File: src/rtl/cordic_result_buffer.sv
// Result collector for cordic_top: tags in-flight requests with their mode, buffers
// {mode, result} pairs for a valid/ready consumer and issues credits to the requester.
module cordic_result_buffer #(
    parameter int unsigned DATA_W = 32,
    parameter int unsigned MODE_W = 4,
    parameter int unsigned DEPTH  = 16
) (
    input  logic                       clk,
    input  logic                       rst,
    input  logic                       pre_valid,
    input  logic [MODE_W-1:0]          mode,
    output logic                       issue_ready,
    input  logic                       post_valid,
    input  logic [DATA_W-1:0]          result,
    output logic                       out_valid,
    input  logic                       out_ready,
    output logic [MODE_W-1:0]          out_mode,
    output logic [DATA_W-1:0]          out_result,
    output logic [$clog2(DEPTH):0]     level,
    output logic [$clog2(DEPTH):0]     outstanding,
    output logic                       err_underflow,
    output logic                       err_overflow
);

    localparam int unsigned AW = $clog2(DEPTH);
    localparam int unsigned CW = AW + 1;
    localparam int unsigned EW = MODE_W + DATA_W;

    logic [MODE_W-1:0] tag_mem_q [DEPTH];
    logic [EW-1:0]     out_mem_q [DEPTH];

    logic [CW-1:0] tag_wr_q, tag_wr_d;
    logic [CW-1:0] tag_rd_q, tag_rd_d;
    logic [CW-1:0] out_wr_q, out_wr_d;
    logic [CW-1:0] out_rd_q, out_rd_d;
    logic [CW-1:0] cnt_q, cnt_d;
    logic          err_unf_q, err_unf_d;
    logic          err_ovf_q, err_ovf_d;

    logic [CW-1:0]     tag_count;
    logic [CW-1:0]     out_count;
    logic              tag_empty, tag_full;
    logic              out_empty, out_full;
    logic              out_pop, cnt_dec;
    logic              issue_ok, issue_acc;
    logic              tag_pop, tag_push, out_push;
    logic [MODE_W-1:0] popped_tag;
    logic [EW-1:0]     head;

    always_comb begin
        tag_count  = tag_wr_q - tag_rd_q;
        out_count  = out_wr_q - out_rd_q;
        tag_empty  = (tag_count == '0);
        tag_full   = (tag_count == CW'(DEPTH));
        out_empty  = (out_count == '0);
        out_full   = (out_count == CW'(DEPTH));

        out_pop    = !out_empty && out_ready;
        // Entries written on underflow carry no credit, so never count below zero.
        cnt_dec    = out_pop && (cnt_q != '0);
        // A credit returned by a same-cycle pop covers a concurrent issue.
        issue_ok   = (cnt_q < CW'(DEPTH)) || cnt_dec;
        issue_acc  = pre_valid && issue_ok;

        tag_pop    = post_valid && !tag_empty;
        tag_push   = issue_acc && (!tag_full || tag_pop);
        popped_tag = tag_empty ? '0 : tag_mem_q[tag_rd_q[AW-1:0]];
        out_push   = post_valid && (!out_full || out_pop);

        tag_wr_d   = tag_push ? tag_wr_q + CW'(1) : tag_wr_q;
        tag_rd_d   = tag_pop  ? tag_rd_q + CW'(1) : tag_rd_q;
        out_wr_d   = out_push ? out_wr_q + CW'(1) : out_wr_q;
        out_rd_d   = out_pop  ? out_rd_q + CW'(1) : out_rd_q;

        unique case ({issue_acc, cnt_dec})
            2'b10:   cnt_d = cnt_q + CW'(1);
            2'b01:   cnt_d = cnt_q - CW'(1);
            default: cnt_d = cnt_q;
        endcase

        err_unf_d = err_unf_q || (post_valid && tag_empty);
        err_ovf_d = err_ovf_q || (pre_valid && !issue_ok) || (issue_acc && !tag_push)
                    || (post_valid && !out_push);
    end

    always_ff @(posedge clk or posedge rst) begin
        if (rst) begin
            tag_wr_q  <= '0;
            tag_rd_q  <= '0;
            out_wr_q  <= '0;
            out_rd_q  <= '0;
            cnt_q     <= '0;
            err_unf_q <= 1'b0;
            err_ovf_q <= 1'b0;
        end else begin
            tag_wr_q  <= tag_wr_d;
            tag_rd_q  <= tag_rd_d;
            out_wr_q  <= out_wr_d;
            out_rd_q  <= out_rd_d;
            cnt_q     <= cnt_d;
            err_unf_q <= err_unf_d;
            err_ovf_q <= err_ovf_d;
        end
    end

    // Storage arrays need no reset: pointers define which entries are live.
    always_ff @(posedge clk) begin
        if (tag_push) begin
            tag_mem_q[tag_wr_q[AW-1:0]] <= mode;
        end
        if (out_push) begin
            out_mem_q[out_wr_q[AW-1:0]] <= {popped_tag, result};
        end
    end

    always_comb begin
        head          = out_mem_q[out_rd_q[AW-1:0]];
        out_valid     = !out_empty;
        // Gate the head so stale storage never shows after reset.
        out_mode      = out_valid ? head[EW-1:DATA_W] : '0;
        out_result    = out_valid ? head[DATA_W-1:0] : '0;
        issue_ready   = (cnt_q < CW'(DEPTH));
        level         = out_count;
        outstanding   = cnt_q;
        err_underflow = err_unf_q;
        err_overflow  = err_ovf_q;
    end

endmodule

File: config.mk
export PLATFORM = ihp-sg13g2
export DESIGN_NAME = cordic_result_buffer
export DESIGN_NICKNAME = d
export VERILOG_FILES = /design/src/rtl/cordic_result_buffer.sv
export SDC_FILE = /design/constraint.sdc
export NUM_CORES = 1
export LEC_CHECK = 0
export ABC_AREA = 1
export BUFFER_PORTS_ARGS = -buffer_cell sg13g2_buf_2
export CAP_MARGIN = 40
export CORE_AREA = 25 25 330 333
export CTS_BUF_LIST = sg13g2_buf_2
export CTS_CLUSTER_DIAMETER = 200
export DETAILED_ROUTE_END_ITERATION = 16
export DIE_AREA = 0 0 355 358
export PLACE_DENSITY_LB_ADDON = 0.3
export SYNTH_ARGS = -nofsm -noshare
export SYNTH_HDL_FRONTEND = slang
export SYNTH_SLANG_ARGS = --single-unit
File: constraint.sdc
create_clock -name clk -period 1.95 [get_ports clk]
set_input_delay 0.39 -clock clk [delete_from_list [all_inputs] [get_ports clk]]
set_output_delay 0.39 -clock clk [all_outputs]
set_load 0.005 [all_outputs]
File: ihp-sg13g2_excerpts/config.mk
# From ihp-sg13g2/config.mk (excerpt)
# A value set with ?= is a default, which the design's own settings replace.
export DONT_USE_CELLS += \
sg13g2_lgcp_1 \
sg13g2_sighold \
sg13g2_slgcp_1 \
sg13g2_dfrbp_2
export CORE_MARGIN ?= 17.5
export PLACE_DENSITY ?= 0.65
export MIN_ROUTING_LAYER    ?= Metal2
export MAX_ROUTING_LAYER    ?= Metal5
File: ihp-sg13g2_excerpts/tech.lef
# From ihp-sg13g2/lef/sg13g2_tech.lef (excerpt)
LAYER Metal2
  TYPE ROUTING ;
  DIRECTION VERTICAL ;
  PITCH 0.48 ;
  WIDTH 0.20 ;
END Metal2
LAYER Metal3
  TYPE ROUTING ;
  DIRECTION HORIZONTAL ;
  PITCH 0.42 ;
  WIDTH 0.20 ;
END Metal3
LAYER Metal4
  TYPE ROUTING ;
  DIRECTION VERTICAL ;
  PITCH 0.48 ;
  WIDTH 0.20 ;
END Metal4
LAYER Metal5
  TYPE ROUTING ;
  DIRECTION HORIZONTAL ;
  PITCH 0.42 ;
  WIDTH 0.20 ;
END Metal5
# From ihp-sg13g2/lef/sg13g2_stdcell.lef (excerpt)
SITE CoreSite
  CLASS CORE ;
  SIZE 0.48 BY 3.78 ;
END CoreSite
File: ihp-sg13g2_excerpts/setRC.tcl
# From ihp-sg13g2/setRC.tcl (excerpt)
# Resistance in kohm and capacitance in pF, per um of wire. Final timing uses extracted values instead.
set_layer_rc -layer Metal2 -resistance 2.53519E-03 -capacitance 1.69121E-04
set_layer_rc -layer Metal3 -resistance 1.54329E-03 -capacitance 1.82832E-04
set_layer_rc -layer Metal4 -resistance 6.31424E-04 -capacitance 1.66454E-04
set_layer_rc -layer Metal5 -resistance 6.84051E-04 -capacitance 8.57431E-05
set_wire_rc -signal -resistance 2.07259E-03 -capacitance 1.73072E-04
set_wire_rc -clock -resistance 2.48603E-03 -capacitance 1.44812E-04
File: ihp-sg13g2_excerpts/cells.lib
/* An excerpt, not the whole library; the values are those that the flow read. Cells: for some kinds
   of gate, the type with the most total area after synthesis of the first run. It also covers part
   of the worst setup path after synthesis of the first run. Some of that path's arcs have their
   delay table, in full. The other tables are samples, cut to their first index points. Other cells,
   attributes and tables are omitted. */
/* ihp-sg13g2/lib/sg13g2_stdcell_typ_1p20V_25C.lib */
library (sg13g2_stdcell_typ_1p20V_25C) {
  delay_model : table_lookup;
  capacitive_load_unit (1,pf);
  leakage_power_unit : "1pW";
  time_unit : "1ns";
  voltage_unit : "1V";
  nom_temperature : 25;
  nom_voltage : 1.2;
  operating_conditions (sg13g2_stdcell_typ_1p20V_25C) {
    process : 1;
    temperature : 25;
    voltage : 1.2;
  }
  lu_table_template (TIMING_DELAY_7x7ds1) {
    variable_1 : input_net_transition;
    variable_2 : total_output_net_capacitance;
  }
  power_lut_template (passive_POWER_7x1ds1) {
    variable_1 : input_transition_time;
  }
  cell (sg13g2_a21oi_1) {
    area : 9.072;
    cell_leakage_power : 114.477;
    pin (Y) {
      direction : "output";
      function : "!((A1*A2)+B1)";
      timing () {
        related_pin : "A2";
        timing_sense : negative_unate;
        timing_type : combinational;
        cell_fall (TIMING_DELAY_7x7ds1) {
          index_1 ("0.0186, 0.0966, 0.174, 0.3294, 0.6408, 1.263, 2.5074");
          index_2 ("0.001, 0.0234, 0.039, 0.0648, 0.108, 0.18, 0.3");
          values ( \
            "0.0437264, 0.138243, 0.202253, 0.307777, 0.484323, 0.777835, 1.26719", \
            "0.0725252, 0.175583, 0.240124, 0.345771, 0.522307, 0.816419, 1.30523", \
            "0.0914559, 0.207923, 0.275062, 0.381905, 0.558629, 0.85247, 1.34211", \
            "0.117786, 0.261257, 0.336195, 0.449849, 0.629933, 0.924408, 1.41415", \
            "0.153592, 0.344823, 0.436272, 0.566693, 0.762833, 1.06775, 1.55973", \
            "0.200996, 0.46861, 0.587389, 0.752247, 0.983912, 1.32493, 1.84301", \
            "0.265774, 0.637842, 0.805929, 1.027, 1.32473, 1.73945, 2.33171" \
          );
        }
      }
    }
    pin (A1) {
      direction : "input";
      capacitance : 0.00301392;
    }
    pin (A2) {
      direction : "input";
      capacitance : 0.00304949;
    }
    pin (B1) {
      direction : "input";
      capacitance : 0.00287829;
    }
  }
  cell (sg13g2_buf_1) {
    area : 7.2576;
    cell_leakage_power : 110.317;
    pin (X) {
      direction : "output";
      function : "A";
    }
    pin (A) {
      direction : "input";
      capacitance : 0.00226339;
    }
  }
  cell (sg13g2_buf_4) {
    area : 14.5152;
    pin (X) {
      direction : "output";
      function : "A";
      timing () {
        related_pin : "A";
        timing_sense : positive_unate;
        timing_type : combinational;
        cell_rise (TIMING_DELAY_7x7ds1) {
          index_1 ("0.0186, 0.0966, 0.174, 0.3294, 0.6408, 1.263, 2.5074");
          index_2 ("0.001, 0.0936, 0.156, 0.2592, 0.432, 0.72, 1.2");
          values ( \
            "0.0708627, 0.146472, 0.190494, 0.262318, 0.382614, 0.582578, 0.915767", \
            "0.112562, 0.189354, 0.233147, 0.305124, 0.425221, 0.625319, 0.958699", \
            "0.142069, 0.221334, 0.264958, 0.336668, 0.456993, 0.657009, 0.989728", \
            "0.186016, 0.270647, 0.313167, 0.384914, 0.504516, 0.704125, 1.03711", \
            "0.250398, 0.343617, 0.387176, 0.458528, 0.576566, 0.774763, 1.10751", \
            "0.343592, 0.452729, 0.497676, 0.567669, 0.685707, 0.882699, 1.21466", \
            "0.476174, 0.609273, 0.659483, 0.731131, 0.84833, 1.04444, 1.3752" \
          );
        }
      }
    }
    pin (A) {
      direction : "input";
      capacitance : 0.00370215;
    }
  }
  cell (sg13g2_dfrbpq_1) {
    area : 48.9888;
    cell_leakage_power : 510.516;
    pin (Q) {
      direction : "output";
      function : "IQ";
    }
    pin (CLK) {
      direction : "input";
      capacitance : 0.00276968;
      internal_power () {
        rise_power (passive_POWER_7x1ds1) {
          index_1 ("0.0186, 0.0966, 0.174");
          values ( \
            "0.0110468, 0.0106605, 0.0106869" \
          );
        }
      }
    }
    pin (D) {
      direction : "input";
      capacitance : 0.00141962;
    }
    pin (RESET_B) {
      direction : "input";
      capacitance : 0.00508666;
    }
    ff (IQ,IQN) {
      clear : "RESET_B'";
      clocked_on : "CLK";
      next_state : "D";
    }
  }
  cell (sg13g2_nand2_1) {
    area : 7.2576;
    cell_leakage_power : 81.2456;
    pin (Y) {
      direction : "output";
      function : "!(A*B)";
    }
    pin (A) {
      direction : "input";
      capacitance : 0.00288593;
    }
    pin (B) {
      direction : "input";
      capacitance : 0.00297812;
    }
  }
  cell (sg13g2_o21ai_1) {
    area : 9.072;
    cell_leakage_power : 126.64;
    pin (Y) {
      direction : "output";
      function : "!((A1+A2)*B1)";
    }
    pin (A1) {
      direction : "input";
      capacitance : 0.00337155;
    }
    pin (A2) {
      direction : "input";
      capacitance : 0.0033406;
    }
    pin (B1) {
      direction : "input";
      capacitance : 0.00320963;
    }
  }
}
# [Cells and area after synthesis of the first run, for the excerpt's cell types]
[synth_cell_usage] cell_type="dfrbpq_1" count=667 total_area_um2=32675.5
[synth_cell_usage] cell_type="o21ai_1" count=607 total_area_um2=5506.7
[synth_cell_usage] cell_type="nand2_1" count=684 total_area_um2=4964.2
[synth_cell_usage] cell_type="a21oi_1" count=200 total_area_um2=1814.4
[synth_cell_usage] cell_type="buf_1" count=163 total_area_um2=1183.0
[synth_cell_usage] cell_type="buf_4" count=35 total_area_um2=508.0
[synth_cell_usage] cell_type="other types (26)" count=1075 total_area_um2=10462.4
[synth_cell_usage] cell_type="total" count=3431 total_area_um2=57114.2

# [Worst setup path after synthesis of the first run, arc by arc]
# OpenSTA, ideal clock, no wires.
[synth_path_start] kind="register -> register" launch_clock_arrival_ns=0.0000
[synth_path_arcs] cell_type="dfrbpq_1" pins="CLK->Q" edge_in_out="rise->rise" input_transition_ns=0.0000 fanout=1 load_pF=0.0087 arc_delay_ns=0.1698
[synth_path_arcs] cell_type="buf_8" pins="A->X" edge_in_out="rise->rise" input_transition_ns=0.0467 fanout=4 load_pF=0.0377 arc_delay_ns=0.0839
[synth_path_arcs] cell_type="inv_8" pins="A->Y" edge_in_out="rise->fall" input_transition_ns=0.0332 fanout=4 load_pF=0.0226 arc_delay_ns=0.0260
[synth_path_arcs] cell_type="nand2_2" pins="A->Y" edge_in_out="fall->rise" input_transition_ns=0.0175 fanout=2 load_pF=0.0080 arc_delay_ns=0.0303
[synth_path_arcs] cell_type="nor2b_1" pins="B_N->Y" edge_in_out="rise->rise" input_transition_ns=0.0308 fanout=2 load_pF=0.0075 arc_delay_ns=0.1153
[synth_path_arcs] cell_type="nor2b_1" pins="B_N->Y" edge_in_out="rise->rise" input_transition_ns=0.0811 fanout=1 load_pF=0.0031 arc_delay_ns=0.1112
[synth_path_arcs] cell_type="nand3_1" pins="B->Y" edge_in_out="rise->fall" input_transition_ns=0.0558 fanout=1 load_pF=0.0058 arc_delay_ns=0.0959
[synth_path_arcs] cell_type="nor2_2" pins="A->Y" edge_in_out="fall->rise" input_transition_ns=0.0758 fanout=5 load_pF=0.0183 arc_delay_ns=0.1123
[synth_path_arcs] cell_type="nand3b_1" pins="C->Y" edge_in_out="rise->fall" input_transition_ns=0.1004 fanout=1 load_pF=0.0026 arc_delay_ns=0.0960
[synth_path_arcs] cell_type="buf_2" pins="A->X" edge_in_out="fall->fall" input_transition_ns=0.0544 fanout=3 load_pF=0.0115 arc_delay_ns=0.0919
[synth_path_arcs] cell_type="nand3_1" pins="A->Y" edge_in_out="fall->rise" input_transition_ns=0.0320 fanout=1 load_pF=0.0023 arc_delay_ns=0.0336
[synth_path_arcs] cell_type="buf_1" pins="A->X" edge_in_out="rise->rise" input_transition_ns=0.0358 fanout=3 load_pF=0.0146 arc_delay_ns=0.0969
[synth_path_arcs] cell_type="nor2_2" pins="B->Y" edge_in_out="rise->fall" input_transition_ns=0.0691 fanout=4 load_pF=0.0114 arc_delay_ns=0.0510
[synth_path_arcs] cell_type="nand2_1" pins="A->Y" edge_in_out="fall->rise" input_transition_ns=0.0345 fanout=1 load_pF=0.0027 arc_delay_ns=0.0321
[synth_path_arcs] cell_type="buf_2" pins="A->X" edge_in_out="rise->rise" input_transition_ns=0.0291 fanout=6 load_pF=0.0172 arc_delay_ns=0.0859
[synth_path_arcs] cell_type="buf_4" pins="A->X" edge_in_out="rise->rise" input_transition_ns=0.0467 fanout=10 load_pF=0.0368 arc_delay_ns=0.1153
[synth_path_arcs] cell_type="buf_4" pins="A->X" edge_in_out="rise->rise" input_transition_ns=0.0539 fanout=10 load_pF=0.0348 arc_delay_ns=0.1176
[synth_path_arcs] cell_type="a21oi_1" pins="A2->Y" edge_in_out="rise->fall" input_transition_ns=0.0523 fanout=1 load_pF=0.0014 arc_delay_ns=0.0581
[synth_capture] arrival_time_ns=1.5232 required_ns=1.8275 setup_slack_ns=0.3043

==> results of run 1 <==
stage by stage:
stage               hold slack [ps]  std cells  cell area [µm²]  utilization [%]  power [µW]
detailed placement              278       4401            65500             70.3       45700
global route                   2.75       4638            71700             77.0       56300
CTS                            11.9       4601            69400             74.5       51800
floorplan                       264       4070            61800                -       38700
finish                          121       4638            71700             77.0       53700
global placement                274       4400            65500             70.3       45000
report_power, final:
| group | switching (µW) | internal [µW] |
|---|---|---|
| clock | 3000 | 1160 |
| sequential | 2190 | 26500 |
| combinational | 11000 | 9880 |
| total | 16200 | 37500 |
sequential cells by signal (all words and copies together), names as in the netlist:
name,flops
tag_wr_q,5
out_mem_q,576
err_overflow,1
err_underflow,1
tag_rd_q,5
tag_mem_q,64
out_wr_q,5
out_rd_q,5
outstanding,5
area by class of cell:
cell class	count	area share (%)
multi-input combinational	2349	29.8
clock inverter	1	0.0152
timing repair buffer	774	15.9
inverter	94	0.797
clock buffer	113	1.43
sequential	667	45.6
tie	640	6.48
worst paths after layout:
path	from	end	slack [ps]	cells after the start
min in group asynchronous	rst	outstanding[1]	440	3
max in group asynchronous	rst	tag_wr_q[4]	1200	4
hold reg to reg	out_mem_q[13][7]	out_mem_q[13][7]	300	2
hold / removal	result[9]	out_mem_q[7][9]	120	4
setup / recovery	out_rd_q[1]	out_result[11]	-550	11
setup reg to reg	out_rd_q[1]	out_mem_q[8][3]	-320	21
synth_stat cells:
| master | n |
|---|---|
| buf_4 | 35 |
| buf_1 | 163 |
| inv_8 | 1 |
| tiehi | 1 |
| a21o_1 | 3 |
| a21oi_2 | 2 |
| and2_1 | 5 |
| or2_1 | 1 |
| buf_8 | 9 |
| inv_1 | 89 |
| nand4_1 | 7 |
| mux2_1 | 57 |
| nand3b_1 | 3 |
| inv_4 | 2 |
| xor2_1 | 5 |
| nor3_1 | 26 |
| a22oi_1 | 82 |
| nor2_1 | 97 |
| nand2_2 | 14 |
| nor2b_1 | 4 |
| dfrbpq_1 | 667 |
| nand2b_1 | 236 |
| nor3_2 | 4 |
| inv_2 | 2 |
| a221oi_1 | 30 |
| o21ai_1 | 607 |
| nor2_2 | 8 |
| a21oi_1 | 200 |
| nand3_1 | 255 |
| buf_2 | 113 |
| nand2_1 | 684 |
| xnor2_1 | 19 |
per-layer routing:
layer / routed length, µm / GRT usage [%] / part of all wire, % / up-vias
Metal1: - / - / - / 13800
Metal2: 65200 / 30.6 / 50 / 13100
Metal3: 56000 / 19.8 / 43 / 1333
Metal4: 9480 / 0.550 / 7.3 / 21
Metal5: 125 / 0 / 0.096 / -
kinds of logic (layout without fill, tap and decap cells):
group	after synthesis	after routing	share of synthesized area, %
AO/OA/AOI/OAI	924	924	15.3
buffers and inverters	414	982	6.07
XOR/XNOR	24	24	0.610
multiplexers	57	57	1.81
AND/OR/NAND/NOR	1344	1344	19.0
other	1	640	0.0127
flip-flops	667	667	57.2
timing repair:
action / 4_1_cts / 5_1_grt
hold buffers: 37 / 2
setup buffers: 63 / 47
gates resized for setup: 258 / 221
hold endpoints to repair: 98 / 8
pin swaps: 87 / 41
setup endpoints to repair: 217 / 682
worst max-delay path: stages (launching register included):
cell and delay, ps:
dfrbpq_2 240, buf_2 100, nand2_2 70, inv_2 50, buf_8 100, buf_4 130, a22oi_1 90, a21oi_1 140
nor3_2 100, a221oi_1 180, buf_2 140, buf_2 70
==> impl_metrics.tcl, run 1 <==
set metrics [dict create \
    io_buffers 90 \
    antenna_found_initial 1 \
    die_width_um 355 \
    num_io_pins 91 \
    hpwlAfterDp_um 92000 \
    drtPass1Iterations 7 \
    ys_warn_count 1 \
    final-hold-violation-count 0 \
    fill_cells 3763 \
    grt_pass1_vias 27100 \
    cts_tree "built" \
    crit_path_end_kind "output port" \
    yosys.area.top_type "dfrbpq_1" \
    failed_checks "max-fanout violations, negative setup slack" \
    drive_gt1_share_pct 15.0 \
    crit_type "flip-flop to output port" \
    hp-class "primary input to flip-flop" \
    p_per_area_nw_per_um2 749 \
    clock_latency_ps 700 \
    layout_commonest_cell "dfrbpq_1" \
    clkSinkCount 667 \
    ys_top_cells_by_area "dfrbpq_1, o21ai_1, nand2_1, nand3_1, nand2b_1" \
    cp-start-kind "flip-flop" \
    wl_um 131000 \
    worstPathArrival_ps 2110 \
    outcome "finished with violations" \
    layout_setup_ws_ps -550 \
    syn_avg_cell_area_um2 16.6 \
    final_net_count 4668 \
    synth_cell_types 32 \
    via_per_inst 6.11 \
    drt_iter0_markers 2121 \
    postSynthCellCount 3431 \
    ys_ff_latch 667 \
    grt_pass1_wl_um 189000 \
    leakage_uw 1.87 \
    tap_cells 0 \
    htreeDepth 4 \
    setup_viol 652 \
    fin_tns_setup_ps -114430 \
    core_area_um2 93200 \
    ant_nets 0 \
    cp_max_fo 7 \
    overflow 0 \
    grt_setup_unrepaired "yes" \
    vias 28300 \
    die_height_um 358 \
    required_ps 1560 \
    cts-root-buf "buf_2" \
    skew_ps 31.0 \
    synthesis.area_um2 57100 \
    clk_pin_slew_ps 90 \
    max_freq_mhz 400 \
    worstMarginPinSlew_ps 363 \
    cts_inserted_buffers 101 \
    min_period_over_period_pct 128 \
    drv_fanout 1 \
    die_area_um2 127000 \
    peakVddDrop_v 0.0277 \
    synthToLayoutAreaGrowth_pct 25.6 \
    track_usage_pct 12.5 \
    diodes 0 \
    detailedPlace.worstSlack_ps -147 \
    row_count 81 \
    fin_crit_ps 2500 \
    place.gp.congestion 0.489 \
    multi_input_area_um2 21400 \
    slew_headroom_pct 85.5 \
    grt_max_degree 17 \
    seqCellArea_um2 32700 \
    ys_seq_area_share_pct 57.2 \
    layout_common_cells "dfrbpq_1, nand2_1, tiehi" \
    synth_top_area_share_pct 57.2 \
    cap_violations 0 \
    maxSlewViolCount 0 \
    start_util_pct 61.3 \
    routedWlPerCell_um 28.2 \
    max-clock-path-buffers 3 \
    drc 0 \
]
Note: power is estimated with default switching activity, not from simulation.
==> run 2: changes to the inputs <==
--- a/config.mk
+++ b/config.mk
@@ -8,11 +8,11 @@
 export ABC_AREA = 1
 export BUFFER_PORTS_ARGS = -buffer_cell sg13g2_buf_2
 export CAP_MARGIN = 40
-export CORE_AREA = 25 25 330 333
+export CORE_AREA = 25 25 346 349
 export CTS_BUF_LIST = sg13g2_buf_2
 export CTS_CLUSTER_DIAMETER = 200
 export DETAILED_ROUTE_END_ITERATION = 16
-export DIE_AREA = 0 0 355 358
+export DIE_AREA = 0 0 371 374
 export PLACE_DENSITY_LB_ADDON = 0.3
 export SYNTH_ARGS = -nofsm -noshare
 export SYNTH_HDL_FRONTEND = slang
==> constraint.sdc (replaced) <==
create_clock -name clk -period 2.2 [get_ports clk]
set_input_delay 0.44 -clock clk [delete_from_list [all_inputs] [get_ports clk]]
set_output_delay 0.44 -clock clk [all_outputs]
set_load 0.005 [all_outputs]
==> run 2 against run 1 <==
  * The run still ends with max-fanout violations, negative setup slack unresolved
  * Flip-flop and latch count stayed put
  * Combinational power is 20% lower
  * Sequential share of layout area is 2.1 points higher
  * Largest power group unchanged
==> impl_metrics.tcl, run 2 (synthesis results as in run 1) <==
set metrics [dict create \
    worstHoldEndpoint "out_mem_q[10][5]" \
    hp-class "primary input to flip-flop" \
    place.gp.congestion 0.490 \
    cp_max_fo 6 \
    outcome "finished with violations" \
    worstHoldStart "result[5]" \
    min_period_over_period_pct 114 \
    max_freq_mhz 398 \
    clkSinkCount 667 \
    cap_violations 0 \
    htreeDepth 4 \
    num_io_pins 91 \
    io_buffers 90 \
    crit_path_end_kind "output port" \
    fin_util_pct 66.7 \
    setup_viol 38 \
    wl_metal2_um 63000 \
    grt_pass1_vias 26400 \
    crit_path_cell_trace "buf_1 > nand2_2 > a21oi_2 > nand2_2 > nand3_1 > nand2_1 > nand2_2 > nand2_2 > buf_8 > a221oi_1 > buf_2" \
    drc 0 \
    rrSetupSlack_ps 10 \
    grtUsagemetal2_pct 27.5 \
    crit_type "flip-flop to output port" \
    via_per_inst 5.85 \
    p_comb_share_pct 36.7 \
    overflow 0 \
    p_seq_share_pct 55.3 \
    regToRegEndpoint "out_mem_q[7][29]" \
    diodes 0 \
    clk_pin_slew_ps 100 \
    reg2reg_depth 21 \
    worstPathArrival_ps 2070 \
    final-hold-violation-count 0 \
    fin_crit_ps 2510 \
    largest_register_ffs 576 \
    clock_latency_ps 720 \
    layout_common_cells "nand2_1, dfrbpq_1, tiehi" \
    maxSlewViolCount 0 \
    vias 26600 \
    p_sw_uw 13600 \
    peakVddDrop_v 0.0247 \
    intPower_uw 32100 \
    required_ps 1760 \
    failed_checks "max-fanout violations, negative setup slack" \
    slew_headroom_pct 84.9 \
    antenna_found_initial 0 \
    cts_inserted_buffers 101 \
    skew_ps 45.3 \
    hold_depth 4 \
    tap_cells 0 \
    drive_gt1_share_pct 13.6 \
    max-clock-path-buffers 3 \
    core_area_um2 103000 \
    leakage_uw 2.55 \
    grt_use_metal3_pct 18.1 \
    start_util_pct 55.5 \
    p_clk_share_pct 8.1 \
    row_count 85 \
    cp-start-kind "flip-flop" \
    layout_commonest_cell "nand2_1" \
    ant_nets 0 \
    die_area_um2 139000 \
    final_net_count 4580 \
    grt_max_degree 17 \
    reg2reg_from "out_rd_q[1]" \
    wl_metal3_um 53700 \
    wl_metal4_um 5260 \
    grt_pass1_wl_um 184000 \
    worstMarginPinSlew_ps 380 \
    grt_use_metal4_pct 0.279 \
    slowest_stage "a221oi_1" \
    track_usage_pct 11.2 \
    synthToLayoutAreaGrowth_pct 20.1 \
    drtPass1Iterations 5 \
    grt_setup_unrepaired "yes" \
    fin_tns_setup_ps -9460 \
    p_per_area_nw_per_um2 667 \
    hpwlAfterDp_um 91000 \
    worst_hold_slack_ps 110 \
    layout_setup_ws_ps -314 \
    path_common_cell "nand2_2" \
    crit_path_start "out_rd_q[1]" \
    swShare_pct 29.8 \
    wl_um 122000 \
    critical-path-max-stage-delay_ps 270 \
    drv_fanout 1 \
    die_width_um 371 \
    busiest_layer "Metal2" \
    cts_tree "built" \
    routedWlPerCell_um 26.8 \
    die_height_um 374 \
    cts-root-buf "buf_2" \
    drt_iter0_markers 1533 \
]
==> run 2: changes by cell type in the layout (fill, tap and decap cells not counted), sizes merged <==
cell,delta
buf,-83
dlygate4sd3,-5
==> run 2: routing by layer <==
layer | vias to the layer above | part of all wire [%]
Metal3 | 797 | 44
Metal2 | 12200 | 52
Metal4 | 10 | 4.3
Metal1 | 13600 | -
Metal5 | - | 0.048
==> run 2: through the flow <==
stage               instances  worst slack (ps)  power (µW)  area (µm²)
global placement         4350              12.2       39500       64300
floorplan                4070               554       34300       61800
CTS                      4512              -342       44900       67300
finish                   4550              -314       45800       68600
detailed placement       4350              83.2       40000       64300
global route             4550              -556       48100       68600
==> run 2: area by class of cell <==
| cell class | instances | area [µm²] |
|---|---|---|
| Clock buffer | 113 | 1030 |
| Inverter | 94 | 559 |
| Clock inverter | 1 | 10.9 |
| Fill cell | 4978 | 34300 |
| Tie cell | 640 | 4640 |
| Multi-Input combinational cell | 2349 | 21300 |
| Sequential cell | 667 | 32700 |
| Timing Repair Buffer | 686 | 8380 |
==> run 2: worst max-delay path, delay by kind of cell, from the launching register on <==
family          cells  cell delay (ps)
flops               1              260
buf+inv             3              360
compound gates      2              360
simple gates        6              370
==> run 2: power groups by stage <==
stage | combinational (µW) | clock (µW) | sequential, µW
CTS | 15900 | 3660 | 25300
global route | 18400 | 4080 | 25600
floorplan | 9330 | 0 | 25000
global placement | 13900 | 0 | 25600
finish | 16800 | 3680 | 25300
detailed placement | 14300 | 0 | 25700
==> run 2: timing repair <==
item                                   4_1_cts  5_1_grt
gates cloned                                 0        0
hold buffers                                27        7
setup buffers                               27       34
endpoints found under the hold margin       58       35
gates resized for setup                    248      171
setup endpoints to repair                   38      396
pin swaps                                   44       57
==> run 2: how the worst max path moves through the flow <==
stage                        to  cells past startpoint
5_1_grt          out_result[27]                     11
3_5_place_dp   out_mem_q[7][13]                     16
6_report         out_result[27]                     11
2_1_floorplan  out_mem_q[4][32]                     17
3_3_place_gp     out_result[14]                      6
4_1_cts          out_result[27]                     11
